Note: the PDK is modified. The flow below ran on ASAP7 with modified .lib files, in which the cells' delays, pin capacitances and power were randomly rescaled. The results are therefore not those of the original ASAP7. The other PDK files (.lef, .gds, wire RC) are unchanged.

===== src/rtl/spi_tx_fifo_pkg.sv =====
// Shared types and constants for the SPI transmit FIFO.
// Status struct carries FIFO flags into the SPI status register.
package spi_tx_fifo_pkg;

  localparam int TFIFO_DATA_WIDTH = 32;
  localparam int TFIFO_DEPTH      = 16;
  localparam int TFIFO_AW         = $clog2(TFIFO_DEPTH);

  typedef struct packed {
    logic                full;
    logic                empty;
    logic                thresh_hit;
    logic                ovf;
    logic [TFIFO_AW:0]   level;
  } tfifo_status_t;

  function automatic tfifo_status_t tfifo_pack_status(
    input logic              full,
    input logic              empty,
    input logic              thresh_hit,
    input logic              ovf,
    input logic [TFIFO_AW:0] level
  );
    tfifo_status_t s;
    s.full       = full;
    s.empty      = empty;
    s.thresh_hit = thresh_hit;
    s.ovf        = ovf;
    s.level      = level;
    return s;
  endfunction

endpackage


===== src/rtl/spi_tx_fifo_if.sv =====
// Push/pop/status bundle between APB slave, TX FIFO and shift engine.
// Underrun signals exist only when SPI_TX_FIFO_UNDERRUN_EN is defined.
interface spi_tx_fifo_if
  import spi_tx_fifo_pkg::*;
#(
  parameter int DATA_WIDTH = TFIFO_DATA_WIDTH,
  parameter int DEPTH      = TFIFO_DEPTH
);
  localparam int AW = $clog2(DEPTH);

  logic                  wr_en;
  logic [DATA_WIDTH-1:0] wr_data;
  logic                  flush;
  logic                  rd_ready;
  logic                  rd_valid;
  logic [DATA_WIDTH-1:0] rd_data;
  logic                  full;
  logic                  empty;
  logic [AW:0]           level;
  logic [AW:0]           thresh;
  logic                  thresh_hit;
  logic                  ovf;
  logic                  ovf_clr;
`ifdef SPI_TX_FIFO_UNDERRUN_EN
  logic                  udr;
  logic                  udr_clr;
`endif

  modport master (
    output wr_en, wr_data, flush, rd_ready, thresh, ovf_clr,
`ifdef SPI_TX_FIFO_UNDERRUN_EN
    output udr_clr,
    input  udr,
`endif
    input  rd_valid, rd_data, full, empty, level, thresh_hit, ovf
  );

  modport slave (
    input  wr_en, wr_data, flush, rd_ready, thresh, ovf_clr,
`ifdef SPI_TX_FIFO_UNDERRUN_EN
    input  udr_clr,
    output udr,
`endif
    output rd_valid, rd_data, full, empty, level, thresh_hit, ovf
  );

endinterface


===== src/rtl/spi_fifo_mem.sv =====
// DEPTH x DATA_WIDTH register file: synchronous write, asynchronous read.
// Contents are intentionally not reset; shared by the TX and RX FIFOs.
module spi_fifo_mem #(
  parameter  int DATA_WIDTH = 32,
  parameter  int DEPTH      = 16,
  localparam int AW         = $clog2(DEPTH)
) (
  input  logic                  clk,
  input  logic                  we,
  input  logic [AW-1:0]         waddr,
  input  logic [DATA_WIDTH-1:0] wdata,
  input  logic [AW-1:0]         raddr,
  output logic [DATA_WIDTH-1:0] rdata
);

  logic [DATA_WIDTH-1:0] mem [DEPTH];

  always_ff @(posedge clk) begin
    if (we) begin
      mem[waddr] <= wdata;
    end
  end

  assign rdata = mem[raddr];

endmodule


===== src/rtl/spi_tx_fifo.sv =====
// SPI transmit FIFO: first-word-fall-through, wrap-bit pointers, sticky overflow.
// Optional sticky underrun flag enabled by defining SPI_TX_FIFO_UNDERRUN_EN.
module spi_tx_fifo
  import spi_tx_fifo_pkg::*;
#(
  parameter int DATA_WIDTH = TFIFO_DATA_WIDTH,
  parameter int DEPTH      = TFIFO_DEPTH
) (
  input  logic          pclk,
  input  logic          preset_n,
  spi_tx_fifo_if.slave  fifo_if
);

  localparam int AW = $clog2(DEPTH);
  localparam logic [AW:0] PTR_ONE = (AW+1)'(1);

  logic [AW:0] wptr;
  logic [AW:0] rptr;
  logic [AW:0] level;
  logic        full;
  logic        empty;
  logic        pop_req;
  logic        pop;
  logic        push;
  logic        ovf_set;
  logic        ovf_q;

  // Pointers carry one extra wrap bit so full and empty are distinguishable
  assign level   = wptr - rptr;
  assign empty   = (wptr == rptr);
  assign full    = (wptr[AW] != rptr[AW]) && (wptr[AW-1:0] == rptr[AW-1:0]);

  // A full FIFO still accepts a push when the head leaves in the same cycle
  assign pop_req = !empty && fifo_if.rd_ready;
  assign pop     = pop_req && !fifo_if.flush;
  assign push    = fifo_if.wr_en && !fifo_if.flush && (!full || pop_req);
  assign ovf_set = fifo_if.wr_en && !fifo_if.flush && full && !pop_req;

  always_ff @(posedge pclk or negedge preset_n) begin
    if (!preset_n) begin
      wptr <= '0;
      rptr <= '0;
    end else if (fifo_if.flush) begin
      wptr <= '0;
      rptr <= '0;
    end else begin
      if (push) begin
        wptr <= wptr + PTR_ONE;
      end
      if (pop) begin
        rptr <= rptr + PTR_ONE;
      end
    end
  end

  // Set has priority over clear so a colliding overflow is never lost
  always_ff @(posedge pclk or negedge preset_n) begin
    if (!preset_n) begin
      ovf_q <= 1'b0;
    end else if (ovf_set) begin
      ovf_q <= 1'b1;
    end else if (fifo_if.ovf_clr) begin
      ovf_q <= 1'b0;
    end
  end

`ifdef SPI_TX_FIFO_UNDERRUN_EN
  logic udr_set;
  logic udr_q;

  assign udr_set = fifo_if.rd_ready && empty && !fifo_if.flush;

  always_ff @(posedge pclk or negedge preset_n) begin
    if (!preset_n) begin
      udr_q <= 1'b0;
    end else if (udr_set) begin
      udr_q <= 1'b1;
    end else if (fifo_if.udr_clr) begin
      udr_q <= 1'b0;
    end
  end

  assign fifo_if.udr = udr_q;
`endif

  spi_fifo_mem #(
    .DATA_WIDTH (DATA_WIDTH),
    .DEPTH      (DEPTH)
  ) u_mem (
    .clk   (pclk),
    .we    (push),
    .waddr (wptr[AW-1:0]),
    .wdata (fifo_if.wr_data),
    .raddr (rptr[AW-1:0]),
    .rdata (fifo_if.rd_data)
  );

  assign fifo_if.rd_valid   = !empty;
  assign fifo_if.full       = full;
  assign fifo_if.empty      = empty;
  assign fifo_if.level      = level;
  assign fifo_if.thresh_hit = (level <= fifo_if.thresh);
  assign fifo_if.ovf        = ovf_q;

endmodule


===== src/flat_wrapper.sv =====
// flat-port wrapper written by rule: the top's interface ports become plain ports
module spi_tx_fifo_flat import spi_tx_fifo_pkg::*;
#(
  parameter int DATA_WIDTH = TFIFO_DATA_WIDTH,
  parameter int DEPTH      = TFIFO_DEPTH
)
  (pclk, preset_n, fifo_if_wr_en, fifo_if_wr_data, fifo_if_flush, fifo_if_rd_ready, fifo_if_thresh, fifo_if_ovf_clr, fifo_if_rd_valid, fifo_if_rd_data, fifo_if_full, fifo_if_empty, fifo_if_level, fifo_if_thresh_hit, fifo_if_ovf);
  spi_tx_fifo_if #(.DATA_WIDTH(DATA_WIDTH), .DEPTH(DEPTH)) fifo_if_i ();
  input  logic pclk;
  input  logic preset_n;
  input wire logic [$bits(fifo_if_i.wr_en)-1:0] fifo_if_wr_en;
  input wire logic [$bits(fifo_if_i.wr_data)-1:0] fifo_if_wr_data;
  input wire logic [$bits(fifo_if_i.flush)-1:0] fifo_if_flush;
  input wire logic [$bits(fifo_if_i.rd_ready)-1:0] fifo_if_rd_ready;
  input wire logic [$bits(fifo_if_i.thresh)-1:0] fifo_if_thresh;
  input wire logic [$bits(fifo_if_i.ovf_clr)-1:0] fifo_if_ovf_clr;
  output wire logic [$bits(fifo_if_i.rd_valid)-1:0] fifo_if_rd_valid;
  output wire logic [$bits(fifo_if_i.rd_data)-1:0] fifo_if_rd_data;
  output wire logic [$bits(fifo_if_i.full)-1:0] fifo_if_full;
  output wire logic [$bits(fifo_if_i.empty)-1:0] fifo_if_empty;
  output wire logic [$bits(fifo_if_i.level)-1:0] fifo_if_level;
  output wire logic [$bits(fifo_if_i.thresh_hit)-1:0] fifo_if_thresh_hit;
  output wire logic [$bits(fifo_if_i.ovf)-1:0] fifo_if_ovf;
  assign fifo_if_i.wr_en = fifo_if_wr_en;
  assign fifo_if_i.wr_data = fifo_if_wr_data;
  assign fifo_if_i.flush = fifo_if_flush;
  assign fifo_if_i.rd_ready = fifo_if_rd_ready;
  assign fifo_if_i.thresh = fifo_if_thresh;
  assign fifo_if_i.ovf_clr = fifo_if_ovf_clr;
  assign fifo_if_rd_valid = fifo_if_i.rd_valid;
  assign fifo_if_rd_data = fifo_if_i.rd_data;
  assign fifo_if_full = fifo_if_i.full;
  assign fifo_if_empty = fifo_if_i.empty;
  assign fifo_if_level = fifo_if_i.level;
  assign fifo_if_thresh_hit = fifo_if_i.thresh_hit;
  assign fifo_if_ovf = fifo_if_i.ovf;
  spi_tx_fifo #(.DATA_WIDTH(DATA_WIDTH), .DEPTH(DEPTH)) u_core (.pclk(pclk), .preset_n(preset_n), .fifo_if(fifo_if_i));
endmodule

===== config.mk =====
export PLATFORM = asap7
export DESIGN_NAME = spi_tx_fifo_flat
export DESIGN_NICKNAME = d
export VERILOG_FILES = /design/src/rtl/spi_tx_fifo_pkg.sv /design/src/rtl/spi_tx_fifo_if.sv /design/src/rtl/spi_fifo_mem.sv /design/src/rtl/spi_tx_fifo.sv /design/src/flat_wrapper.sv
export SDC_FILE = /design/constraint.sdc
export NUM_CORES = 1
export LEC_CHECK = 0
export BC_NLDM_LIB_FILES = /design/modified/asap7sc7p5t_AO_RVT_FF_nldm_211120.lib /design/modified/asap7sc7p5t_INVBUF_RVT_FF_nldm_220122.lib /design/modified/asap7sc7p5t_OA_RVT_FF_nldm_211120.lib /design/modified/asap7sc7p5t_SIMPLE_RVT_FF_nldm_211120.lib /design/modified/asap7sc7p5t_SEQ_RVT_FF_nldm_220123.lib
export BUFFER_PORTS_ARGS = -buffer_cell BUFx3_ASAP7_75t_R
export CAP_MARGIN = 0
export CORE_ASPECT_RATIO = 0.8
export CORE_MARGIN = 1.2
export CORE_UTILIZATION = 63
export CORNER = BC
export CTS_BUF_LIST = BUFx8_ASAP7_75t_R BUFx16f_ASAP7_75t_R
export DETAILED_ROUTE_END_ITERATION = 16
export GPL_ROUTABILITY_DRIVEN = 1
export PLACE_DENSITY = 0.81
export SLEW_MARGIN = 10
export SYNTH_ARGS = -nofsm -noshare
export SYNTH_HDL_FRONTEND = slang
export SYNTH_SLANG_ARGS = --single-unit

===== constraint.sdc =====
# times in ps, capacitances in fF
create_clock -name pclk -period 705 [get_ports pclk]
set_clock_uncertainty 20 [all_clocks]
set_input_delay 141 -clock pclk [delete_from_list [all_inputs] [get_ports pclk]]
set_output_delay 141 -clock pclk [all_outputs]
set_load 1 [all_outputs]

===== asap7_excerpts/config.mk =====
# Excerpt of asap7/config.mk
# A value set with ?= is a default, which the design's own settings replace.
export DONT_USE_CELLS          = *x1p*_ASAP7* *xp*_ASAP7*
export DONT_USE_CELLS          += SDF* ICG*
export MIN_ROUTING_LAYER       ?= M2
export MIN_CLK_ROUTING_LAYER   ?= M4
export MAX_ROUTING_LAYER       ?= M7

===== asap7_excerpts/tech.lef =====
# Excerpt of asap7/lef/asap7_tech_1x_201209.lef
LAYER M1
  TYPE ROUTING ;
  DIRECTION VERTICAL ;
  PITCH 0.036 ;
  WIDTH 0.018 ;
END M1
LAYER M2
  TYPE ROUTING ;
  DIRECTION HORIZONTAL ;
  WIDTH 0.018 ;
  PITCH 0.045 0.036 ;
END M2
LAYER M3
  TYPE ROUTING ;
  DIRECTION VERTICAL ;
  PITCH 0.036 ;
  WIDTH 0.018 ;
END M3
LAYER M4
  TYPE ROUTING ;
  DIRECTION HORIZONTAL ;
  PITCH 0.048 ;
  WIDTH 0.024 ;
END M4
LAYER M5
  TYPE ROUTING ;
  DIRECTION VERTICAL ;
  PITCH 0.048 ;
  WIDTH 0.024 ;
END M5
LAYER M6
  TYPE ROUTING ;
  DIRECTION HORIZONTAL ;
  PITCH 0.064 ;
  WIDTH 0.032 ;
END M6
LAYER M7
  TYPE ROUTING ;
  DIRECTION VERTICAL ;
  PITCH 0.064 ;
  WIDTH 0.032 ;
  TYPE ROUTING ;
  DIRECTION VERTICAL ;
END M7
# Excerpt of asap7/lef/asap7sc7p5t_28_R_1x_220121a.lef
SITE asap7sc7p5t
  CLASS CORE ;
  SIZE 0.054 BY 0.270 ;
END asap7sc7p5t

===== asap7_excerpts/setRC.tcl =====
# Excerpt of asap7/setRC.tcl
# kohm/um and fF/um, for estimates until the routed wires are extracted.
set_layer_rc -layer M2 -resistance 4.62311E-02 -capacitance 1.84542E-01
set_layer_rc -layer M3 -resistance 3.63251E-02 -capacitance 1.53955E-01
set_layer_rc -layer M4 -resistance 2.03083E-02 -capacitance 1.89434E-01
set_layer_rc -layer M5 -resistance 1.93005E-02 -capacitance 1.71593E-01
set_layer_rc -layer M6 -resistance 1.18619E-02 -capacitance 1.76146E-01
set_layer_rc -layer M7 -resistance 1.25311E-02 -capacitance 1.47030E-01
set_wire_rc -signal -resistance 3.23151E-02 -capacitance 1.73323E-01
set_wire_rc -clock -resistance 5.13971E-02 -capacitance 1.44549E-01

===== asap7_excerpts/modified/cells.lib =====
/* Modified .lib (not the original ASAP7 values) */
/* Excerpt of the modified library that the flow read. It holds, for a selection of cell families,
   the type with the most instances after synthesis of run 1. Some cells of the worst setup path
   after synthesis of run 1 are included. Some of that path's arcs have their delay table, with only
   the index points near the path's slews and loads. Where several tables fit an arc's edges, the
   slowest sets its delay; tables that set no delay on this path are left out. Further tables are
   examples, with their first few index points only. Units and nominal conditions, the same in each
   file, are given once. Other cells, attributes and tables are omitted. */
/* /design/modified/asap7sc7p5t_AO_RVT_FF_nldm_211120.lib (modified) */
library (asap7sc7p5t_AO_RVT_FF_nldm_211120) {
  delay_model : table_lookup;
  capacitive_load_unit (1,ff);
  leakage_power_unit : "1pW";
  time_unit : "1ps";
  voltage_unit : "1V";
  input_threshold_pct_fall : 50;
  input_threshold_pct_rise : 50;
  nom_voltage : 0.77;
  output_threshold_pct_fall : 50;
  output_threshold_pct_rise : 50;
  slew_lower_threshold_pct_fall : 10;
  slew_lower_threshold_pct_rise : 10;
  slew_upper_threshold_pct_fall : 90;
  slew_upper_threshold_pct_rise : 90;
  lu_table_template (delay_template_7x7_x1) {
    variable_1 : input_net_transition;
    variable_2 : total_output_net_capacitance;
  }
  power_lut_template (power_template_7x7_x1) {
    variable_1 : input_transition_time;
    variable_2 : total_output_net_capacitance;
  }
  cell (AO21x1_ASAP7_75t_R) {
    area : 0.08748;
    leakage_power () {
      value : 192.735;
    }
    pin (Y) {
      direction : output;
      function : "(A1 * A2) + (B)";
      max_capacitance : 46.08;
      timing () {
        related_pin : "A1";
        timing_sense : positive_unate;
        timing_type : combinational;
        cell_rise (delay_template_7x7_x1) {
          index_1 ("5, 10");
          index_2 ("0.72, 1.44, 2.88");
          values ( \
            "15.5049, 18.3653, 23.4885", \
            "16.6089, 19.4739, 24.5904" \
          );
        }
      }
      internal_power () {
        related_pin : "B";
        when : "(!A1 * !A2)";
        rise_power (power_template_7x7_x1) {
          index_1 ("5, 10, 20");
          index_2 ("0.72, 1.44, 2.88");
          values ( \
            "0.0984048, 0.103034, 0.107049", \
            "0.0936798, 0.0974892, 0.101645", \
            "0.0909132, 0.0943663, 0.0987547" \
          );
        }
      }
    }
    pin (A1) {
      direction : input;
      capacitance : 0.421605;
    }
    pin (A2) {
      direction : input;
      capacitance : 0.431238;
    }
    pin (B) {
      direction : input;
      capacitance : 0.431435;
    }
  }
}
/* /design/modified/asap7sc7p5t_INVBUF_RVT_FF_nldm_220122.lib (modified) */
library (asap7sc7p5t_INVBUF_RVT_FF_nldm_211120) {
  lu_table_template (delay_template_7x7_x1) {
    variable_1 : input_net_transition;
    variable_2 : total_output_net_capacitance;
  }
  power_lut_template (power_template_7x7_x1) {
    variable_1 : input_transition_time;
    variable_2 : total_output_net_capacitance;
  }
  cell (BUFx2_ASAP7_75t_R) {
    area : 0.0729;
    leakage_power () {
      value : 136.556;
    }
    pin (Y) {
      direction : output;
      function : "A";
      max_capacitance : 92.16;
      timing () {
        related_pin : "A";
        timing_sense : positive_unate;
        timing_type : combinational;
        cell_rise (delay_template_7x7_x1) {
          index_1 ("5, 10");
          index_2 ("1.44, 2.88, 5.76");
          values ( \
            "12.1913, 14.3885, 18.2846", \
            "13.6562, 15.8478, 19.7462" \
          );
        }
      }
      internal_power () {
        related_pin : "A";
        rise_power (power_template_7x7_x1) {
          index_1 ("5, 10");
          index_2 ("1.44, 2.88");
          values ( \
            "0.326695, 0.341604", \
            "0.316916, 0.329898" \
          );
        }
      }
    }
    pin (A) {
      direction : input;
      capacitance : 0.478945;
    }
  }
  cell (INVx1_ASAP7_75t_R) {
    area : 0.04374;
    leakage_power () {
      value : 64.9062;
    }
    pin (Y) {
      direction : output;
      function : "!A";
      max_capacitance : 46.08;
      timing () {
        related_pin : "A";
        timing_sense : negative_unate;
        timing_type : combinational;
        cell_rise (delay_template_7x7_x1) {
          index_1 ("5, 10");
          index_2 ("0.72, 1.44, 2.88");
          values ( \
            "4.53029, 6.25288, 9.62597", \
            "5.8195, 7.71972, 11.0776" \
          );
        }
      }
    }
    pin (A) {
      direction : input;
      capacitance : 0.615344;
    }
  }
}
/* /design/modified/asap7sc7p5t_OA_RVT_FF_nldm_211120.lib (modified) */
library (asap7sc7p5t_OA_RVT_FF_nldm_211120) {
  lu_table_template (delay_template_7x7_x1) {
    variable_1 : input_net_transition;
    variable_2 : total_output_net_capacitance;
  }
  cell (OA211x2_ASAP7_75t_R) {
    area : 0.11664;
    leakage_power () {
      value : 246.109;
    }
    pin (Y) {
      direction : output;
      function : "(A1 * B * C) + (A2 * B * C)";
      max_capacitance : 92.16;
    }
    pin (A1) {
      direction : input;
      capacitance : 0.514108;
    }
    pin (A2) {
      direction : input;
      capacitance : 0.541898;
    }
    pin (B) {
      direction : input;
      capacitance : 0.415166;
    }
    pin (C) {
      direction : input;
      capacitance : 0.424898;
    }
  }
  cell (OA22x2_ASAP7_75t_R) {
    area : 0.1458;
    pin (Y) {
      direction : output;
      function : "(A1 * B1) + (A1 * B2) + (A2 * B1) + (A2 * B2)";
      max_capacitance : 92.16;
      timing () {
        related_pin : "A1";
        timing_sense : positive_unate;
        timing_type : combinational;
        when : "(!A2 * B1 * !B2)";
        cell_fall (delay_template_7x7_x1) {
          index_1 ("5, 10, 20");
          index_2 ("1.44, 2.88, 5.76");
          values ( \
            "15.3554, 17.6299, 21.3476", \
            "16.2755, 18.546, 22.3012", \
            "18.207, 20.4744, 24.198" \
          );
        }
      }
    }
    pin (A1) {
      direction : input;
      capacitance : 0.580273;
    }
    pin (A2) {
      direction : input;
      capacitance : 0.617111;
    }
    pin (B1) {
      direction : input;
      capacitance : 0.535043;
    }
    pin (B2) {
      direction : input;
      capacitance : 0.587296;
    }
  }
}
/* /design/modified/asap7sc7p5t_SIMPLE_RVT_FF_nldm_211120.lib (modified) */
library (asap7sc7p5t_SIMPLE_RVT_FF_nldm_250407) {
  lu_table_template (delay_template_7x7) {
    variable_1 : input_net_transition;
    variable_2 : total_output_net_capacitance;
  }
  cell (AND3x1_ASAP7_75t_R) {
    area : 0.08748;
    cell_leakage_power : 118.647;
    leakage_power () {
      value : 118.647;
    }
    pin (Y) {
      direction : output;
      function : "(A * B * C)";
      max_capacitance : 46.08;
      timing () {
        related_pin : "A";
        timing_sense : positive_unate;
        timing_type : combinational;
        cell_rise (delay_template_7x7) {
          index_1 ("5, 10");
          index_2 ("0.72, 1.44, 2.88");
          values ( \
            "11.7051, 13.6075, 16.8559", \
            "12.6383, 14.5301, 17.7735" \
          );
        }
      }
    }
    pin (A) {
      direction : input;
      capacitance : 0.457325;
    }
    pin (B) {
      direction : input;
      capacitance : 0.428713;
    }
    pin (C) {
      direction : input;
      capacitance : 0.451792;
    }
  }
  cell (MAJx2_ASAP7_75t_R) {
    area : 0.13122;
    cell_leakage_power : 276.68;
    leakage_power () {
      value : 276.68;
    }
    pin (Y) {
      direction : output;
      function : "(A * B) + (A * C) + (B * C)";
      max_capacitance : 92.16;
      timing () {
        related_pin : "C";
        timing_sense : positive_unate;
        timing_type : combinational;
        when : "(!A * B)";
        cell_fall (delay_template_7x7) {
          index_1 ("5, 10");
          index_2 ("1.44, 2.88, 5.76");
          values ( \
            "19.0891, 21.5833, 25.6956", \
            "20.416, 22.908, 27.0259" \
          );
        }
      }
    }
    pin (A) {
      direction : input;
      capacitance : 0.547874;
    }
    pin (B) {
      direction : input;
      capacitance : 1.03808;
    }
    pin (C) {
      direction : input;
      capacitance : 0.89396;
    }
  }
  cell (NAND2x1_ASAP7_75t_R) {
    area : 0.08748;
    cell_leakage_power : 191.32;
    leakage_power () {
      value : 191.32;
    }
    pin (Y) {
      direction : output;
      function : "(!A) + (!B)";
      max_capacitance : 46.08;
      timing () {
        related_pin : "A";
        timing_sense : negative_unate;
        timing_type : combinational;
        cell_rise (delay_template_7x7) {
          index_1 ("5, 10, 20");
          index_2 ("0.72, 1.44, 2.88");
          values ( \
            "5.58356, 7.02518, 9.8275", \
            "6.76367, 8.2139, 11.0353", \
            "8.8519, 10.5774, 13.5101" \
          );
        }
      }
    }
    pin (A) {
      direction : input;
      capacitance : 1.00345;
    }
    pin (B) {
      direction : input;
      capacitance : 1.00491;
    }
  }
  cell (NOR2x1_ASAP7_75t_R) {
    area : 0.08748;
    cell_leakage_power : 67.4332;
    leakage_power () {
      value : 67.4332;
    }
    pin (Y) {
      direction : output;
      function : "(!A * !B)";
      max_capacitance : 46.08;
      timing () {
        related_pin : "A";
        timing_sense : negative_unate;
        timing_type : combinational;
        cell_rise (delay_template_7x7) {
          index_1 ("5, 10, 20");
          index_2 ("0.72, 1.44");
          values ( \
            "8.10003, 10.3552", \
            "9.55497, 11.8821", \
            "11.4294, 14.204" \
          );
        }
      }
    }
    pin (A) {
      direction : input;
      capacitance : 1.03497;
    }
    pin (B) {
      direction : input;
      capacitance : 1.04898;
    }
  }
  cell (OR2x2_ASAP7_75t_R) {
    area : 0.08748;
    pin (Y) {
      direction : output;
      function : "(A) + (B)";
      max_capacitance : 92.16;
      timing () {
        related_pin : "A";
        timing_sense : positive_unate;
        timing_type : combinational;
        cell_fall (delay_template_7x7) {
          index_1 ("5, 10");
          index_2 ("1.44, 2.88");
          values ( \
            "14.6258, 16.788", \
            "15.6694, 17.8299" \
          );
        }
      }
    }
    pin (A) {
      direction : input;
      capacitance : 0.447813;
    }
    pin (B) {
      direction : input;
      capacitance : 0.446193;
    }
  }
  cell (OR3x1_ASAP7_75t_R) {
    area : 0.08748;
    cell_leakage_power : 96.1048;
    leakage_power () {
      value : 96.1048;
    }
    pin (Y) {
      direction : output;
      function : "(A) + (B) + (C)";
      max_capacitance : 46.08;
    }
    pin (A) {
      direction : input;
      capacitance : 0.509882;
    }
    pin (B) {
      direction : input;
      capacitance : 0.478286;
    }
    pin (C) {
      direction : input;
      capacitance : 0.504089;
    }
  }
  cell (TIEHIx1_ASAP7_75t_R) {
    area : 0.04374;
    cell_leakage_power : 1.59997;
    leakage_power () {
      value : 1.59997;
    }
    pin (H) {
      direction : output;
      function : "1";
    }
  }
  cell (XNOR2x2_ASAP7_75t_R) {
    area : 0.16038;
    cell_leakage_power : 273.226;
    leakage_power () {
      value : 273.226;
    }
    pin (Y) {
      direction : output;
      function : "(A * B) + (!A * !B)";
      max_capacitance : 92.16;
      timing () {
        related_pin : "A";
        timing_sense : non_unate;
        timing_type : combinational;
        cell_rise (delay_template_7x7) {
          index_1 ("5, 10");
          index_2 ("1.44, 2.88");
          values ( \
            "15.5515, 17.252", \
            "16.418, 18.1226" \
          );
        }
      }
    }
    pin (A) {
      direction : input;
      capacitance : 0.898259;
    }
    pin (B) {
      direction : input;
      capacitance : 0.841902;
    }
  }
}
/* /design/modified/asap7sc7p5t_SEQ_RVT_FF_nldm_220123.lib (modified) */
library (asap7sc7p5t_SEQ_RVT_FF_nldm_220123) {
  lu_table_template (delay_template_7x7) {
    variable_1 : input_net_transition;
    variable_2 : total_output_net_capacitance;
  }
  power_lut_template (passive_power_template_7x1) {
    variable_1 : input_transition_time;
  }
  cell (DFFHQNx1_ASAP7_75t_R) {
    area : 0.2916;
    leakage_power () {
      value : 259.201;
    }
    pin (QN) {
      direction : output;
      function : "IQN";
      max_capacitance : 46.08;
      timing () {
        related_pin : "CLK";
        timing_sense : non_unate;
        timing_type : rising_edge;
        cell_rise (delay_template_7x7) {
          index_1 ("5, 10");
          index_2 ("0.72, 1.44");
          values ( \
            "31.3921, 34.4902", \
            "32.8549, 35.9159" \
          );
        }
      }
    }
    pin (CLK) {
      direction : input;
      capacitance : 0.438488;
      internal_power () {
        when : "(!D * !QN)";
        fall_power (passive_power_template_7x1) {
          index_1 ("5, 10");
          values ( \
            "0.978117, 0.970222" \
          );
        }
      }
    }
    pin (D) {
      direction : input;
      capacitance : 0.521934;
    }
    ff (IQN,IQNN) {
      clocked_on : "CLK";
      next_state : "!D";
    }
  }
}

(results with the modified .lib)
Word-level counts from Yosys, hierarchy flattened --
Memories as Yosys holds them, arrays and structs flattened. Index checks and enable logic that the tools add are counted.
Cells by class: $add $sub $neg 3, order comparisons 1, equality and inequality tests 3, muxes and demuxes 8, reduce and logical (&&, ||, !) cells 15
Operators with widths (number):
- 5-bit two-way mux | 4
- 5-bit by 1-bit adder with 5-bit output (second input constant) | 2
- 1-bit logical AND | 7
- 2-bit nonzero test | 3
- 5-bit equality test | 1
- 5-bit <= comparator | 1
- 5-bit subtractor | 1
- 4-bit equality test | 1
- 1-bit zero test | 4
- 1-bit two-way mux | 4
- 1-bit logical OR | 1
- 1-bit != test | 1
Storage, ports and cells: bits in registers 11, memory bits (writable) 512, output and inout bits 42, word-level logic and storage cells 34, memories kept 1
Memory list:
- u_core.u_mem.mem | words 16, bits a word 32, rd ports 1, clocked after Yosys merged registers in 0, wr ports 1, line spi_fifo_mem.sv:16 | logic [DATA_WIDTH-1:0] mem [DEPTH];

Logic depth before layout (Yosys ltp) --
Gate-level depths: netlist of run 1.
depth in word-level cells 7, mapped depth 11

Hierarchy --
A second synthesis of run 1 with hierarchy kept.
Unflattened totals: cell total of the unflattened synthesis 3221, area, all modules 392.187 um2
Modules (own cells, without submodules):
- spi_fifo_mem | instances 1, cells each 3121, area each 378.613 um2, seq. area each 149.299 um2
- spi_tx_fifo | instances 1, cells each 100, area each 13.574 um2, seq. area each 4.170 um2

Worst setup path before layout of run 1 --
OpenSTA, ideal clock, no wires.
path kind input -> output, start input fifo_if_thresh[0], end output fifo_if_thresh_hit, arrival time 225.4 ps, data required time 544.0 ps, setup slack 318.6 ps, stages 5, buffers on the path 0, path through OR2x2 -> MAJx2 -> MAJx2 -> OA22x2 -> MAJx2
Between the ends: cells in the longest elaborated chain, start to end 1
Ends and longest elaborated chain:
- start, declared | line flat_wrapper.sv:15 | input wire logic [$bits(fifo_if_i.thresh)-1:0] fifo_if_thresh;
- 5-bit <= comparator | line spi_tx_fifo.sv:102 | assign fifo_if.thresh_hit = (level <= fifo_if.thresh);
- end, declared | line flat_wrapper.sv:22 | output wire logic [$bits(fifo_if_i.thresh_hit)-1:0] fifo_if_thresh_hit;
Every way passes these cells.

Final worst setup path of run 1 --
start register u_core.rptr[1], end output fifo_if_rd_data[11]
Between the ends: cells in the longest elaborated chain, start to end 1
Ends and longest elaborated chain:
- start, declared | line spi_tx_fifo.sv:18 | logic [AW:0] rptr;
- start signal, assigned | line spi_tx_fifo.sv:51 | rptr <= rptr + PTR_ONE;
- memory 16 x 32 bit
- end, declared | line flat_wrapper.sv:18 | output wire logic [$bits(fifo_if_i.rd_data)-1:0] fifo_if_rd_data;
Every way passes these cells.

The excerpt's cells in the synthesized netlist of run 1 --
Cells by type:
- BUFx2 | number 665, area of all instances 48.478 um2
- AO21x1 | number 612, area of all instances 53.538 um2
- DFFHQNx1 | number 512, area of all instances 149.299 um2
- NOR2x1 | number 497, area of all instances 43.478 um2
- INVx1 | number 240, area of all instances 10.498 um2
- NAND2x1 | number 230, area of all instances 20.120 um2
- OA211x2 | number 226, area of all instances 26.361 um2
- OR3x1 | number 67, area of all instances 5.861 um2
- AND3x1 | number 43, area of all instances 3.762 um2
- OR2x2 | number 34, area of all instances 2.974 um2
- XNOR2x2 | number 6, area of all instances 0.962 um2
- MAJx2 | number 5, area of all instances 0.656 um2
- OA22x2 | number 1, area of all instances 0.146 um2
- TIEHIx1 | number 1, area of all instances 0.044 um2
- types not in the excerpt (22) | number 270, area of all instances 37.704 um2
- total | number 3409, area of all instances 403.881 um2

Worst setup path after synthesis of run 1, arc by arc --
OpenSTA, ideal clock, no wires.
Launch: path kind input -> output, input arrival 141.0 ps
Arcs:
- OR2x2 | pins A->Y, transitions fall->fall, slew at the input 0.0 ps, fanout 1, load 0.89 fF, arc delay 12.8 ps
- MAJx2 | pins C->Y, transitions fall->fall, slew at the input 5.9 ps, fanout 2, load 1.51 fF, arc delay 19.4 ps
- MAJx2 | pins C->Y, transitions fall->fall, slew at the input 9.1 ps, fanout 1, load 0.58 fF, arc delay 18.7 ps
- OA22x2 | pins A1->Y, transitions fall->fall, slew at the input 6.5 ps, fanout 1, load 0.89 fF, arc delay 14.8 ps
- MAJx2 | pins C->Y, transitions fall->fall, slew at the input 6.4 ps, fanout 1, load 1.00 fF, arc delay 18.7 ps
End of the path: arrival time 225.4 ps, data required time 544.0 ps, setup slack 318.6 ps

(results with the modified .lib)
==> flow_summary.html, run 1 <==
<table>
<tr><th>Metric</th><th>Value</th></tr>
<tr><th colspan="2">Status</th></tr>
<tr><td>Outcome</td><td>finished, final reports clean</td></tr>
<tr><th colspan="2">Timing</th></tr>
<tr><td>Worst slew pin tran</td><td>297 ps</td></tr>
<tr><td>Hold Violations, Final</td><td>0</td></tr>
<tr><td>Worst Setup Slack, final</td><td>108 ps</td></tr>
<tr><td>Final Max Slew Viols</td><td>0</td></tr>
<tr><td>Unrepaired setup endpoints after global routing</td><td>no</td></tr>
<tr><td>Upper clock frequency limit</td><td>approximately 1700 MHz</td></tr>
<tr><td>Period utilisation layout</td><td>84.6%</td></tr>
<tr><td>Final sum of negative setup slack</td><td>0 ps</td></tr>
<tr><td>Normalized max-slew margin</td><td>around 7.0%</td></tr>
<tr><td>Final period demand of the worst path</td><td>597 ps</td></tr>
<tr><td>Setup-violating endpoint count in the final report</td><td>0</td></tr>
<tr><th colspan="2">Detailed routing</th></tr>
<tr><td>Antenna viol nets, final</td><td>0</td></tr>
<tr><td>Total vias in the final route</td><td>23600</td></tr>
<tr><td>Routed wirelength normalized by instance count</td><td>2.51 um</td></tr>
<tr><td>DRC violation count after routing</td><td>0</td></tr>
<tr><td>Number of violations reported at the end of detailed-routing iteration 0</td><td>582</td></tr>
<tr><td>Count of TritonRoute iterations in the first routing pass</td><td>4</td></tr>
<tr><td>Via density per instance</td><td>approximately 8</td></tr>
<tr><td>Wirelength, routed</td><td>around 7.5 mm</td></tr>
<tr><th colspan="2">Clock tree</th></tr>
<tr><td>H-Tree Depth</td><td>1</td></tr>
<tr><td>TritonCTS Buffers</td><td>28</td></tr>
<tr><td>Skew-Pair Late Insertion Delay</td><td>approximately 70 ps</td></tr>
<tr><td>CTS Hold Buffers Added</td><td>0</td></tr>
<tr><td>Buffer type at the clock tree root</td><td>BUFx8_ASAP7_75t_R</td></tr>
<tr><td>Clock transition time at the flip-flop clock pins of the worst setup and hold paths</td><td>15 ps</td></tr>
<tr><td>TritonCTS clock tree</td><td>built</td></tr>
<tr><td>Cells resized by post-CTS repair</td><td>0</td></tr>
<tr><td># clock sinks</td><td>approximately 520</td></tr>
<tr><td>Post-CTS setup buffer count</td><td>0</td></tr>
<tr><td>Clock buffer depth</td><td>3</td></tr>
<tr><th colspan="2">Finish</th></tr>
<tr><td>Antenna diode instance count</td><td>0</td></tr>
<tr><td>Most common cell after layout, fill and taps aside</td><td>AO21x1_ASAP7_75t_R</td></tr>
<tr><td>Final Net Count</td><td>roughly 2800</td></tr>
<tr><td>Share of post-route cells with drive strength above 1</td><td>between 15 and 20%</td></tr>
<tr><td>Most frequent cells in the layout</td><td>AO21x1_ASAP7_75t_R, DFFHQNx1_ASAP7_75t_R, NOR2x1_ASAP7_75t_R</td></tr>
<tr><td>Share of the core filled with cells</td><td>57.7%</td></tr>
<tr><td>Area taken by flip-flops and latches</td><td>153 um^2</td></tr>
<tr><td>Count of filler cells inserted in the layout</td><td>3124</td></tr>
<tr><td>Post-layout instance count excluding filler cells</td><td>approximately 3000</td></tr>
<tr><td>Area added between synthesis and finish</td><td>-9.56%</td></tr>
<tr><td>Area used by multi-input combinational logic</td><td>roughly 170 um^2</td></tr>
<tr><th colspan="2">Critical path</th></tr>
<tr><td>Reg-to-Reg End</td><td>u_core.u_mem.mem[4][27]</td></tr>
<tr><td>R2R cell count</td><td>9</td></tr>
<tr><td>Crit path DAT</td><td>436 ps</td></tr>
<tr><td>R2R setup slack</td><td>290 ps</td></tr>
<tr><td>Critical path startpoint category</td><td>register</td></tr>
<tr><td>Peak fanout along the critical path</td><td>roughly 140</td></tr>
<tr><td>Sort of element at the end of the critical path</td><td>output port</td></tr>
<tr><td>Data required time at the worst endpoint</td><td>around 540 ps</td></tr>
<tr><td>Launch instance of the worst register-to-register path</td><td>u_core.rptr[3]</td></tr>
<tr><td>Critical path class</td><td>reg -&gt; out</td></tr>
<tr><th colspan="2">Hold path</th></tr>
<tr><td>Hold Startpoint</td><td>u_core.fifo_if.ovf</td></tr>
<tr><td>Worst hold path stage count</td><td>2</td></tr>
<tr><td>Worst hold endpoint</td><td>u_core.fifo_if.ovf</td></tr>
<tr><td>Worst Hold Class</td><td>reg -&gt; reg</td></tr>
<tr><th colspan="2">Job</th></tr>
<tr><td>Max_cap viols</td><td>0</td></tr>
<tr><th colspan="2">Logic synthesis</th></tr>
<tr><td>Mean instance size in the synthesized netlist</td><td>0.118 um^2</td></tr>
<tr><td>Distinct cells, synth</td><td>36</td></tr>
<tr><td>Sequential area share after synthesis</td><td>38.0%</td></tr>
<tr><td>Number of synthesis warnings</td><td>1</td></tr>
<tr><td>Portion of synthesized cell area occupied by the leading cell type</td><td>roughly 37%</td></tr>
<tr><td>Number of instances in the synthesized netlist</td><td>3409</td></tr>
<tr><td>Library cell with the largest summed area after synthesis</td><td>DFFHQNx1_ASAP7_75t_R</td></tr>
<tr><td>Largest cells by area after synthesis</td><td>DFFHQNx1_ASAP7_75t_R, AO21x1_ASAP7_75t_R, BUFx2_ASAP7_75t_R</td></tr>
<tr><td>Post-synthesis sequential element count</td><td>523</td></tr>
<tr><td>Post-synthesis instance area</td><td>a little over 400 um^2</td></tr>
<tr><th colspan="2">Placement</th></tr>
<tr><td>Port-buffer cells</td><td>84</td></tr>
<tr><td>Gp weighted congestion</td><td>0.552</td></tr>
<tr><td>Worst slack at placement</td><td>207 ps</td></tr>
<tr><td>Post-DP HPWL</td><td>4.28 mm</td></tr>
<tr><td>Dpl cells</td><td>about 3000</td></tr>
<tr><th colspan="2">Floorplan</th></tr>
<tr><td>Die outline area</td><td>769 um^2</td></tr>
<tr><td>Starting density of the core</td><td>63.8%</td></tr>
<tr><td>Width of the chip</td><td>30.7 um</td></tr>
<tr><td>Number of placement rows</td><td>83</td></tr>
<tr><td>Core area</td><td>633 um^2</td></tr>
<tr><td>I/O pins</td><td>85</td></tr>
<tr><td>Chip height</td><td>25.0 um</td></tr>
<tr><th colspan="2">Power and ir drop</th></tr>
<tr><td>Total power draw</td><td>about 3.5 mW</td></tr>
<tr><td>Static leakage power</td><td>449 nW</td></tr>
<tr><td>Power density over the cells</td><td>between 9000 and 10000 mW/mm^2</td></tr>
<tr><td>Worst vdd rail ir drop</td><td>roughly 4400 uV</td></tr>
<tr><th colspan="2">Global route</th></tr>
<tr><td>Via count of the first global-routing pass</td><td>roughly 21000</td></tr>
<tr><td>Total routing usage reported by global routing</td><td>11.5%</td></tr>
<tr><td>Largest net degree at the start of global routing</td><td>137</td></tr>
<tr><td>Congestion Overflow GR</td><td>0</td></tr>
<tr><td>First-pass GRT wire length</td><td>11.5 mm</td></tr>
</table>
[area by class of cell]
cell class,count,share of cell area [%]
Timing Repair Buffer,106,2.78
Sequential cell,523,42.0
Inverter,241,2.89
Tap cell,208,1.66
Clock inverter,13,0.224
Tie cell,11,0.132
Clock buffer,38,3.10
Multi-Input combinational cell,1840,47.2
[how the worst max path moves through the flow]
stage	from	to	slack (ps)	cells past startpoint
6_report	u_core.rptr[1]	fifo_if_rd_data[11]	108	7
5_1_grt	u_core.rptr[0]	fifo_if_thresh_hit	115	8
4_1_cts	u_core.rptr[0]	fifo_if_thresh_hit	128	8
3_5_place_dp	u_core.rptr[0]	fifo_if_thresh_hit	207	8
3_3_place_gp	u_core.rptr[0]	fifo_if_thresh_hit	213	8
2_1_floorplan	fifo_if_thresh[0]	fifo_if_thresh_hit	319	5
[synth_stat cells]
cell,number
AND5x2_ASAP7_75t_R,1
TIEHIx1_ASAP7_75t_R,1
AND3x1_ASAP7_75t_R,43
OR2x2_ASAP7_75t_R,34
DFFHQNx1_ASAP7_75t_R,512
NOR2x1_ASAP7_75t_R,497
AND2x4_ASAP7_75t_R,2
AND4x1_ASAP7_75t_R,2
AO32x1_ASAP7_75t_R,1
BUFx4f_ASAP7_75t_R,8
OA22x2_ASAP7_75t_R,1
NOR2x2_ASAP7_75t_R,22
AND2x2_ASAP7_75t_R,9
DFFASRHQNx1_ASAP7_75t_R,11
MAJx2_ASAP7_75t_R,5
XNOR2x1_ASAP7_75t_R,3
BUFx6f_ASAP7_75t_R,28
FAx1_ASAP7_75t_R,1
OR3x1_ASAP7_75t_R,67
OR4x1_ASAP7_75t_R,1
OA21x2_ASAP7_75t_R,34
BUFx12f_ASAP7_75t_R,28
AND3x2_ASAP7_75t_R,2
NAND2x1_ASAP7_75t_R,230
XNOR2x2_ASAP7_75t_R,6
OAI21x1_ASAP7_75t_R,33
OA211x2_ASAP7_75t_R,226
XOR2x2_ASAP7_75t_R,5
BUFx2_ASAP7_75t_R,665
AO211x2_ASAP7_75t_R,1
OR5x1_ASAP7_75t_R,1
INVx2_ASAP7_75t_R,1
AO21x1_ASAP7_75t_R,612
INVx1_ASAP7_75t_R,240
AO221x1_ASAP7_75t_R,1
BUFx3_ASAP7_75t_R,75
[flip-flops by register name, summed over array words and instances (netlist names)]
signal and flops:
u_core.rptr 5, u_core.u_mem.mem 512, u_core.fifo_if.ovf 1, u_core.wptr 5
[kinds of logic (layout without fill, tap and decap cells)]
group           Yosys count  after routing  share of synthesized area (%)
buf+inv                1045            398                           19.3
flops                   523            523                           38.0
simple gates            911            911                           20.2
fa+ha+maj                 6              6                          0.213
other cells               1             11                         0.0108
compound gates          909            909                           21.8
xor+xnor                 14             14                          0.567
[critical path, cell delays in order (launching register included)]
cell	delay, ps
DFFASRHQNx1_ASAP7_75t_R	42
BUFx3_ASAP7_75t_R	35
BUFx6f_ASAP7_75t_R	44
OA211x2_ASAP7_75t_R	68
OA21x2_ASAP7_75t_R	16
AO21x1_ASAP7_75t_R	19
AO21x1_ASAP7_75t_R	19
BUFx3_ASAP7_75t_R	14
[report_power, final]
part           switching, mW  total (mW)  internal [mW]
Clock                  0.350        1.01          0.660
Sequential            0.0936        1.85           1.75
Combinational          0.257       0.645          0.387
Total                  0.701        3.50           2.80
[metrics by stage]
stage | instance area, um^2 | hold slack, ps
3_3_place_gp | 353 | 25.7
5_1_grt | 365 | 27.9
6_report | 365 | 26.5
2_1_floorplan | 404 | 31.0
3_5_place_dp | 353 | 26.5
4_1_cts | 365 | 26.6
[metal layers]
metal / track usage, % / wire (um) / up-vias
M1: - / - / 9136
M6: 0 / 0 / 0
M4: 3.11 / 865 / 163
M7: 0 / 0 / -
M2: 26.9 / 2750 / 12900
M5: 1.77 / 193 / 0
M3: 24.1 / 3680 / 1410
Power figures use the tool's default switching activity.
==> inputs of run 2 (changes only) <==
Settings changed: CORE_UTILIZATION 63 to 57, PLACE_DENSITY 0.81 to 0.77.
Clock period 705 ps to 540 ps, I/O delays scaled along.
(results with the modified .lib)
==> run 2 against run 1 <==
  * Hold slack worse by 15 ps
  * Sequential power grew 30%
  * Clock power up 18%
  * Cell count up 0.77%
  * Register-to-register slack got worse by 130 ps
  * Non-clock buffer count is 12 higher
  * Power is 27% higher
  * First-iteration DRC count grew 21%
  * Highest routed layer unchanged
  * Wire length rose by 1.4%
  * Sequential cell count unchanged
  * Via count is 0.45% higher
  * Core utilization down 5.3 points
==> flow_summary.html, run 2 (synthesis results as in run 1) <==
<table>
<tr><th>Metric</th><th>Value</th></tr>
<tr><th colspan="2">Global route</th></tr>
<tr><td>M3 global-route usage</td><td>20.9% (-3.2 points)</td></tr>
<tr><td>M4 track demand over resource in global routing</td><td>3.01% (-0.098 points)</td></tr>
<tr><td>Most crowded layer after global routing</td><td>M2</td></tr>
<tr><td>Via count of the first global-routing pass</td><td>21000 (-0.38%)</td></tr>
<tr><td>First-pass GRT wire length</td><td>11.5 mm (+0.17%)</td></tr>
<tr><td>Congestion Overflow GR</td><td>0 (unchanged)</td></tr>
<tr><td>Largest net degree at the start of global routing</td><td>145 (+5.8%)</td></tr>
<tr><td>M2 demand-to-capacity share in global routing</td><td>25.9% (-0.94 points)</td></tr>
<tr><td>Total routing usage reported by global routing</td><td>10.5% (-0.99 points)</td></tr>
<tr><th colspan="2">Detailed routing</th></tr>
<tr><td>Count of TritonRoute iterations in the first routing pass</td><td>4 (unchanged)</td></tr>
<tr><td>Via density per instance</td><td>7.90 (-0.32%)</td></tr>
<tr><td>Number of violations reported at the end of detailed-routing iteration 0</td><td>707 (+21%)</td></tr>
<tr><td>Wirelength, routed</td><td>7.60 mm (+1.4%)</td></tr>
<tr><td>Total vias in the final route</td><td>23700 (+0.45%)</td></tr>
<tr><td>Routed wirelength normalized by instance count</td><td>2.53 um (+0.61%)</td></tr>
<tr><td>Antenna viol nets, final</td><td>0 (unchanged)</td></tr>
<tr><td>DRC violation count after routing</td><td>0 (unchanged)</td></tr>
<tr><th colspan="2">Floorplan</th></tr>
<tr><td>Width of the chip</td><td>32.2 um (+4.7%)</td></tr>
<tr><td>I/O pins</td><td>85 (unchanged)</td></tr>
<tr><td>Core area</td><td>698 um^2 (+10%)</td></tr>
<tr><td>Chip height</td><td>26.2 um (+4.6%)</td></tr>
<tr><td>Starting density of the core</td><td>57.9% (-5.9 points)</td></tr>
<tr><td>Number of placement rows</td><td>87 (+4.8%)</td></tr>
<tr><td>Die outline area</td><td>843 um^2 (+9.6%)</td></tr>
<tr><th colspan="2">Critical path</th></tr>
<tr><td>CP max stage cell</td><td>OA211x2_ASAP7_75t_R</td></tr>
<tr><td>Sort of element at the end of the critical path</td><td>output port</td></tr>
<tr><td>Reg-to-Reg End</td><td>u_core.u_mem.mem[3][2]</td></tr>
<tr><td>Critical path startpoint category</td><td>register</td></tr>
<tr><td>Launch instance of the worst register-to-register path</td><td>u_core.rptr[1]</td></tr>
<tr><td>R2R setup slack</td><td>160 ps (-130 ps)</td></tr>
<tr><td>Crit path DAT</td><td>395 ps (-41 ps)</td></tr>
<tr><td>Critical path cell sequence</td><td>BUFx6f, OA211x2, OR3x1, AND3x1, AO21x1, BUFx3</td></tr>
<tr><td>Data required time at the worst endpoint</td><td>412 ps (-132 ps)</td></tr>
<tr><td>Stage delay of the slowest cell on the critical path</td><td>79 ps (+11 ps)</td></tr>
<tr><td>R2R cell count</td><td>9 (unchanged)</td></tr>
<tr><td>Critical path class</td><td>reg -&gt; out</td></tr>
<tr><td>Peak fanout along the critical path</td><td>144 (+5.9%)</td></tr>
<tr><th colspan="2">Finish</th></tr>
<tr><td>Flip-flop count of the largest register after layout</td><td>512 (unchanged)</td></tr>
<tr><td>Final Net Count</td><td>2808 (+0.47%)</td></tr>
<tr><td>Largest registers</td><td>u_core.u_mem.mem: 512 flops, u_core.rptr: 5 flops, u_core.wptr: 5 flops</td></tr>
<tr><td>Antenna diode instance count</td><td>0 (unchanged)</td></tr>
<tr><td>Largest register by flop count</td><td>u_core.u_mem.mem</td></tr>
<tr><td>Share of post-route cells with drive strength above 1</td><td>18.5% (+0.31 points)</td></tr>
<tr><td>Area added between synthesis and finish</td><td>-9.49% (about the same)</td></tr>
<tr><td>Most frequent cells in the layout</td><td>AO21x1_ASAP7_75t_R, DFFHQNx1_ASAP7_75t_R, NOR2x1_ASAP7_75t_R</td></tr>
<tr><td>Most common cell after layout, fill and taps aside</td><td>AO21x1_ASAP7_75t_R</td></tr>
<tr><td>Share of the core filled with cells</td><td>52.4% (-5.3 points)</td></tr>
<tr><th colspan="2">Clock tree</th></tr>
<tr><td>Clock buffer depth</td><td>3 (unchanged)</td></tr>
<tr><td>Clock transition time at the flip-flop clock pins of the worst setup and hold paths</td><td>13 ps (-3 ps)</td></tr>
<tr><td># clock sinks</td><td>523 (unchanged)</td></tr>
<tr><td>TritonCTS clock tree</td><td>built</td></tr>
<tr><td>Cells resized by post-CTS repair</td><td>0 (unchanged)</td></tr>
<tr><td>H-Tree Depth</td><td>1 (unchanged)</td></tr>
<tr><td>Post-CTS setup buffer count</td><td>0 (unchanged)</td></tr>
<tr><td>Buffer type at the clock tree root</td><td>BUFx8_ASAP7_75t_R</td></tr>
<tr><td>Skew-Pair Late Insertion Delay</td><td>71 ps (about the same)</td></tr>
<tr><td>CTS Hold Buffers Added</td><td>0 (unchanged)</td></tr>
<tr><td>TritonCTS Buffers</td><td>29 (+3.6%)</td></tr>
<tr><th colspan="2">Timing</th></tr>
<tr><td>Worst slew pin tran</td><td>319 ps (+21.8 ps)</td></tr>
<tr><td>Setup-violating endpoint count in the final report</td><td>0 (unchanged)</td></tr>
<tr><td>Min Hold Slack</td><td>11.4 ps (-15.1 ps)</td></tr>
<tr><td>Worst Setup Slack, final</td><td>17.3 ps (-91.0 ps)</td></tr>
<tr><td>Final period demand of the worst path</td><td>523 ps</td></tr>
<tr><td>Period utilisation layout</td><td>a little over nine tenths</td></tr>
<tr><td>Normalized max-slew margin</td><td>0.251% (-6.8 points)</td></tr>
<tr><td>Hold Violations, Final</td><td>0 (unchanged)</td></tr>
<tr><td>Final Max Slew Viols</td><td>0 (unchanged)</td></tr>
<tr><td>Upper clock frequency limit</td><td>1910 MHz</td></tr>
<tr><td>Final sum of negative setup slack</td><td>0 ps (unchanged)</td></tr>
<tr><td>Unrepaired setup endpoints after global routing</td><td>no</td></tr>
<tr><th colspan="2">Placement</th></tr>
<tr><td>Gp weighted congestion</td><td>0.562 (+1.9%)</td></tr>
<tr><td>Worst slack at placement</td><td>156 ps (-50.1 ps)</td></tr>
<tr><td>Post-DP HPWL</td><td>4.40 mm (+2.7%)</td></tr>
<tr><td>Port-buffer cells</td><td>84 (unchanged)</td></tr>
<tr><th colspan="2">Power and ir drop</th></tr>
<tr><td>Static leakage power</td><td>448 nW (-0.15%)</td></tr>
<tr><td>Power density over the cells</td><td>12200 mW/mm^2 (+27%)</td></tr>
<tr><td>Total power draw</td><td>4.44 mW (+27%)</td></tr>
<tr><td>Worst vdd rail ir drop</td><td>4430 uV (+0.35%)</td></tr>
<tr><th colspan="2">Job</th></tr>
<tr><td>Max_cap viols</td><td>0 (unchanged)</td></tr>
<tr><th colspan="2">Hold path</th></tr>
<tr><td>Worst Hold Class</td><td>in -&gt; async</td></tr>
<tr><th colspan="2">Status</th></tr>
<tr><td>Outcome</td><td>finished, final reports clean</td></tr>
</table>
run 2: worst max path at each step:
stage / startpoint / end / cells past startpoint
4_1_cts: u_core.rptr[0] / fifo_if_rd_data[1] / 7
5_1_grt: u_core.rptr[0] / fifo_if_rd_data[12] / 7
6_report: u_core.rptr[1] / fifo_if_rd_data[14] / 6
3_3_place_gp: u_core.rptr[0] / fifo_if_rd_data[13] / 7
2_1_floorplan: u_core.rptr[0] / fifo_if_thresh_hit / 9
3_5_place_dp: u_core.rptr[0] / fifo_if_rd_data[1] / 7
run 2: power breakdown:
group	switching (mW)	total [mW]	internal, mW
clock network	0.463	1.19	0.726
registers	0.122	2.41	2.29
logic	0.337	0.839	0.502
total	0.922	4.44	3.52
run 2: metal layers:
| layer | routed length [um] | vias up |
|---|---|---|
| M1 | - | 9163 |
| M2 | 2960 | 12900 |
| M3 | 3540 | 1498 |
| M4 | 930 | 160 |
| M5 | 165 | 0 |
| M6 | 0 | 0 |
| M7 | 0 | - |
run 2: cell type report:
type                            count  area, um^2
Fill cell                        3329         332
Multi-Input combinational cell   1840         172
Sequential cell                   523         153
Timing Repair Buffer              118        11.0
Inverter                          241        10.6
Clock buffer                       32        9.39
Tap cell                          218        6.36
Clock inverter                     20        1.84
Tie cell                           11       0.481
run 2: stage by stage:
step | area (um^2) | cells
after floorplan | 404 | 3419
after global placement | 354 | 2951
after detailed placement | 354 | 2951
after CTS | 366 | 3003
after global routing | 366 | 3003
final | 366 | 3003
run 2: worst max-delay path: cells and delay by family (launching register included):
kind | cells | cell delay (ps)
and+or+nand+nor | 2 | 32
DFF | 1 | 46
buffers and inverters | 2 | 44
AOI/OAI and AO/OA | 2 | 102
==> inputs of run 3 (changes only) <==
Settings changed: CORE_UTILIZATION 57 to 47, PLACE_DENSITY 0.77 to 0.66.
(results with the modified .lib)
==> run 3 against run 2 <==
  * Sequential share of layout area is 0.40 points lower
  * Setup slack gained 20 ps
  * Die area grew 19%
  * First-iteration DRC count down 25%
  * Clock power is 13% higher
  * Core utilization down 8.9 points
  * Maximum frequency is 3.9% higher
  * Final area is 0.95% higher
  * Combinational power is essentially flat
  * Clock-buffer cell count increased by 8
  * Register-to-register slack improved by 15 ps
  * Highest routed layer unchanged
==> flow_summary.html, run 3 (synthesis results as in run 1) <==
<table>
<tr><th>Metric</th><th>Value</th></tr>
<tr><th colspan="2">Status</th></tr>
<tr><td>Outcome</td><td>finished, final reports clean</td></tr>
<tr><th colspan="2">Critical path</th></tr>
<tr><td>Data required time at the worst endpoint</td><td>412 ps (about the same)</td></tr>
<tr><td>Crit path DAT</td><td>375 ps (-20 ps)</td></tr>
<tr><td>Peak fanout along the critical path</td><td>45 (-69%)</td></tr>
<tr><td>Critical path startpoint category</td><td>register</td></tr>
<tr><td>Sort of element at the end of the critical path</td><td>output port</td></tr>
<tr><td>Critical path class</td><td>reg -&gt; out</td></tr>
<tr><th colspan="2">Finish</th></tr>
<tr><td>Share of post-route cells with drive strength above 1</td><td>18.8% (+0.30 points)</td></tr>
<tr><td>Final Net Count</td><td>2815 (+0.25%)</td></tr>
<tr><td>Area added between synthesis and finish</td><td>-8.63%</td></tr>
<tr><td>Largest register by flop count</td><td>u_core.u_mem.mem</td></tr>
<tr><td>Most frequent cells in the layout</td><td>AO21x1_ASAP7_75t_R, DFFHQNx1_ASAP7_75t_R, NOR2x1_ASAP7_75t_R</td></tr>
<tr><td>Largest registers</td><td>u_core.u_mem.mem: 512 flops, u_core.rptr: 5 flops, u_core.wptr: 5 flops</td></tr>
<tr><td>Most common cell after layout, fill and taps aside</td><td>AO21x1_ASAP7_75t_R</td></tr>
<tr><td>Antenna diode instance count</td><td>0 (unchanged)</td></tr>
<tr><td>Flip-flop count of the largest register after layout</td><td>512 (unchanged)</td></tr>
<tr><th colspan="2">Timing</th></tr>
<tr><td>Worst slew pin tran</td><td>207 ps (-112 ps)</td></tr>
<tr><td>Normalized max-slew margin</td><td>35.3% (+35 points)</td></tr>
<tr><td>Final period demand of the worst path</td><td>503 ps (-19.8 ps)</td></tr>
<tr><td>Setup-violating endpoint count in the final report</td><td>0 (unchanged)</td></tr>
<tr><td>Upper clock frequency limit</td><td>1990 MHz (+3.9%)</td></tr>
<tr><td>Final sum of negative setup slack</td><td>0 ps (unchanged)</td></tr>
<tr><td>Final Max Slew Viols</td><td>0 (unchanged)</td></tr>
<tr><td>Hold Violations, Final</td><td>0 (unchanged)</td></tr>
<tr><td>Worst Setup Slack, final</td><td>37.1 ps (+19.8 ps)</td></tr>
<tr><td>Period utilisation layout</td><td>93.1% (-3.7 points)</td></tr>
<tr><td>Unrepaired setup endpoints after global routing</td><td>no</td></tr>
<tr><th colspan="2">Floorplan</th></tr>
<tr><td>Width of the chip</td><td>35.2 um (+9.4%)</td></tr>
<tr><td>Die outline area</td><td>0.00101 mm^2 (+19%)</td></tr>
<tr><td>Number of placement rows</td><td>96 (+10%)</td></tr>
<tr><td>Starting density of the core</td><td>47.6% (-10 points)</td></tr>
<tr><td>I/O pins</td><td>85 (unchanged)</td></tr>
<tr><td>Chip height</td><td>28.6 um (+9.2%)</td></tr>
<tr><td>Core area</td><td>848 um^2 (+22%)</td></tr>
<tr><th colspan="2">Hold path</th></tr>
<tr><td>Worst Hold Class</td><td>in -&gt; async</td></tr>
<tr><th colspan="2">Power and ir drop</th></tr>
<tr><td>Int Power</td><td>3.66 mW (+4.1%)</td></tr>
<tr><td>Share of power burned in registers</td><td>52.6% (-1.7 points)</td></tr>
<tr><td>Worst vdd rail ir drop</td><td>4190 uV (-5.4%)</td></tr>
<tr><td>Power density over the cells</td><td>12400 mW/mm^2 (+2.3%)</td></tr>
<tr><td>Static leakage power</td><td>453 nW (+1.1%)</td></tr>
<tr><td>Share of power burned in combinational logic</td><td>18.2% (-0.7 points)</td></tr>
<tr><td>Psw</td><td>926 uW (+0.36%)</td></tr>
<tr><td>Clock share of power</td><td>29.2% (+2.4 points)</td></tr>
<tr><td>Switching power share of the total</td><td>20.2% (-0.59 points)</td></tr>
<tr><th colspan="2">Detailed routing</th></tr>
<tr><td>Count of TritonRoute iterations in the first routing pass</td><td>4 (unchanged)</td></tr>
<tr><td>Number of violations reported at the end of detailed-routing iteration 0</td><td>529 (-25%)</td></tr>
<tr><td>Total vias in the final route</td><td>23400 (-1.5%)</td></tr>
<tr><td>Routed wirelength normalized by instance count</td><td>2.52 um (-0.51%)</td></tr>
<tr><td>Wirelength, routed</td><td>7.64 mm (+0.55%)</td></tr>
<tr><td>Antenna viol nets, final</td><td>0 (unchanged)</td></tr>
<tr><td>Detail Route M3 WL</td><td>3.59 mm (+1.2%)</td></tr>
<tr><td>DRC violation count after routing</td><td>0 (unchanged)</td></tr>
<tr><td>M2 layer wirelength in the final routing</td><td>3.17 mm (+7.2%)</td></tr>
<tr><td>Detailed-routed wire length on M4</td><td>738 um (-21%)</td></tr>
<tr><td>Via density per instance</td><td>7.70 (-2.6%)</td></tr>
<tr><th colspan="2">Clock tree</th></tr>
<tr><td>Clock buffer depth</td><td>3 (unchanged)</td></tr>
<tr><td>TritonCTS clock tree</td><td>built</td></tr>
<tr><td>TritonCTS Buffers</td><td>31 (+6.9%)</td></tr>
<tr><td># clock sinks</td><td>523 (unchanged)</td></tr>
<tr><td>CTS Hold Buffers Added</td><td>0 (unchanged)</td></tr>
<tr><td>Cells resized by post-CTS repair</td><td>0 (unchanged)</td></tr>
<tr><td>H-Tree Depth</td><td>1 (unchanged)</td></tr>
<tr><td>Clock transition time at the flip-flop clock pins of the worst setup and hold paths</td><td>12 ps (about the same)</td></tr>
<tr><td>Skew-Pair Late Insertion Delay</td><td>71 ps (about the same)</td></tr>
<tr><td>Buffer type at the clock tree root</td><td>BUFx8_ASAP7_75t_R</td></tr>
<tr><td>Post-CTS setup buffer count</td><td>0 (unchanged)</td></tr>
<tr><th colspan="2">Global route</th></tr>
<tr><td>Largest net degree at the start of global routing</td><td>100 (-31%)</td></tr>
<tr><td>Via count of the first global-routing pass</td><td>20800 (-0.92%)</td></tr>
<tr><td>Congestion Overflow GR</td><td>0 (unchanged)</td></tr>
<tr><td>First-pass GRT wire length</td><td>11.6 mm (+0.95%)</td></tr>
<tr><td>Total routing usage reported by global routing</td><td>8.87% (-1.7 points)</td></tr>
<tr><th colspan="2">Job</th></tr>
<tr><td>Max_cap viols</td><td>0 (unchanged)</td></tr>
<tr><th colspan="2">Placement</th></tr>
<tr><td>Worst slack at placement</td><td>124 ps (-32.8 ps)</td></tr>
<tr><td>Post-DP HPWL</td><td>4.53 mm (+3.1%)</td></tr>
<tr><td>Gp weighted congestion</td><td>0.556 (-1.0%)</td></tr>
<tr><td>Port-buffer cells</td><td>84 (unchanged)</td></tr>
</table>
run 3: final cells by class:
type,instances,area [um^2]
Sequential cell,523,153
Tie cell,11,0.481
Fill cell,3933,479
Tap cell,241,7.03
Clock inverter,16,1.76
Inverter,241,10.6
Multi-Input combinational cell,1840,172
Timing Repair Buffer,123,11.9
Clock buffer,40,11.4
run 3: worst max-delay path: stages (launching register included):
cell                     delay (ps)
DFFASRHQNx1_ASAP7_75t_R          36
BUFx3_ASAP7_75t_R                28
INVx2_ASAP7_75t_R                43
BUFx6f_ASAP7_75t_R               42
OA211x2_ASAP7_75t_R              35
OA21x2_ASAP7_75t_R               14
AO21x1_ASAP7_75t_R               18
AO21x1_ASAP7_75t_R               25
BUFx3_ASAP7_75t_R                17
run 3: layer usage:
layer,GRT usage [%],vias to the layer above,share of wire (%)
M4,2.55,128,9.7
M6,0,0,0
M3,18.0,1189,47
M2,21.6,12900,41
M1,-,9179,-
M7,0,-,0
M5,1.10,0,1.9
run 3: power by group through the flow:
stage	sequential, mW	combinational [mW]	clock [mW]
after global routing	2.42	0.879	1.39
final	2.41	0.837	1.34
after floorplan	2.46	0.941	0
after global placement	2.47	0.827	0
after detailed placement	2.48	0.834	0
after CTS	2.42	0.838	1.35
run 3: final timing paths:
check	startpoint	end	slack, ps	cells after the start
setup / recovery	u_core.rptr[1]	fifo_if_rd_data[20]	37	8
setup reg to reg	u_core.rptr[0]	u_core.u_mem.mem[14][11]	175	8
max in group asynchronous	preset_n	u_core.rptr[0]	471	1
min in group pclk	u_core.fifo_if.ovf	u_core.fifo_if.ovf	27	2
hold / removal	preset_n	u_core.wptr[0]	13	1
hold reg to reg	u_core.fifo_if.ovf	u_core.fifo_if.ovf	27	2
run 3: stage by stage:
stage                     instances  hold slack, ps  power, mW  instance area, um^2  utilization (%)
after floorplan                3419            31.0       3.40                  404                -
after global placement         2979            26.1       3.30                  356             42.0
after detailed placement       2979            26.7       3.31                  356             42.0
after CTS                      3035            7.80       4.60                  369             43.5
after global routing           3035            8.85       4.69                  369             43.5
final                          3035            12.6       4.59                  369             43.5
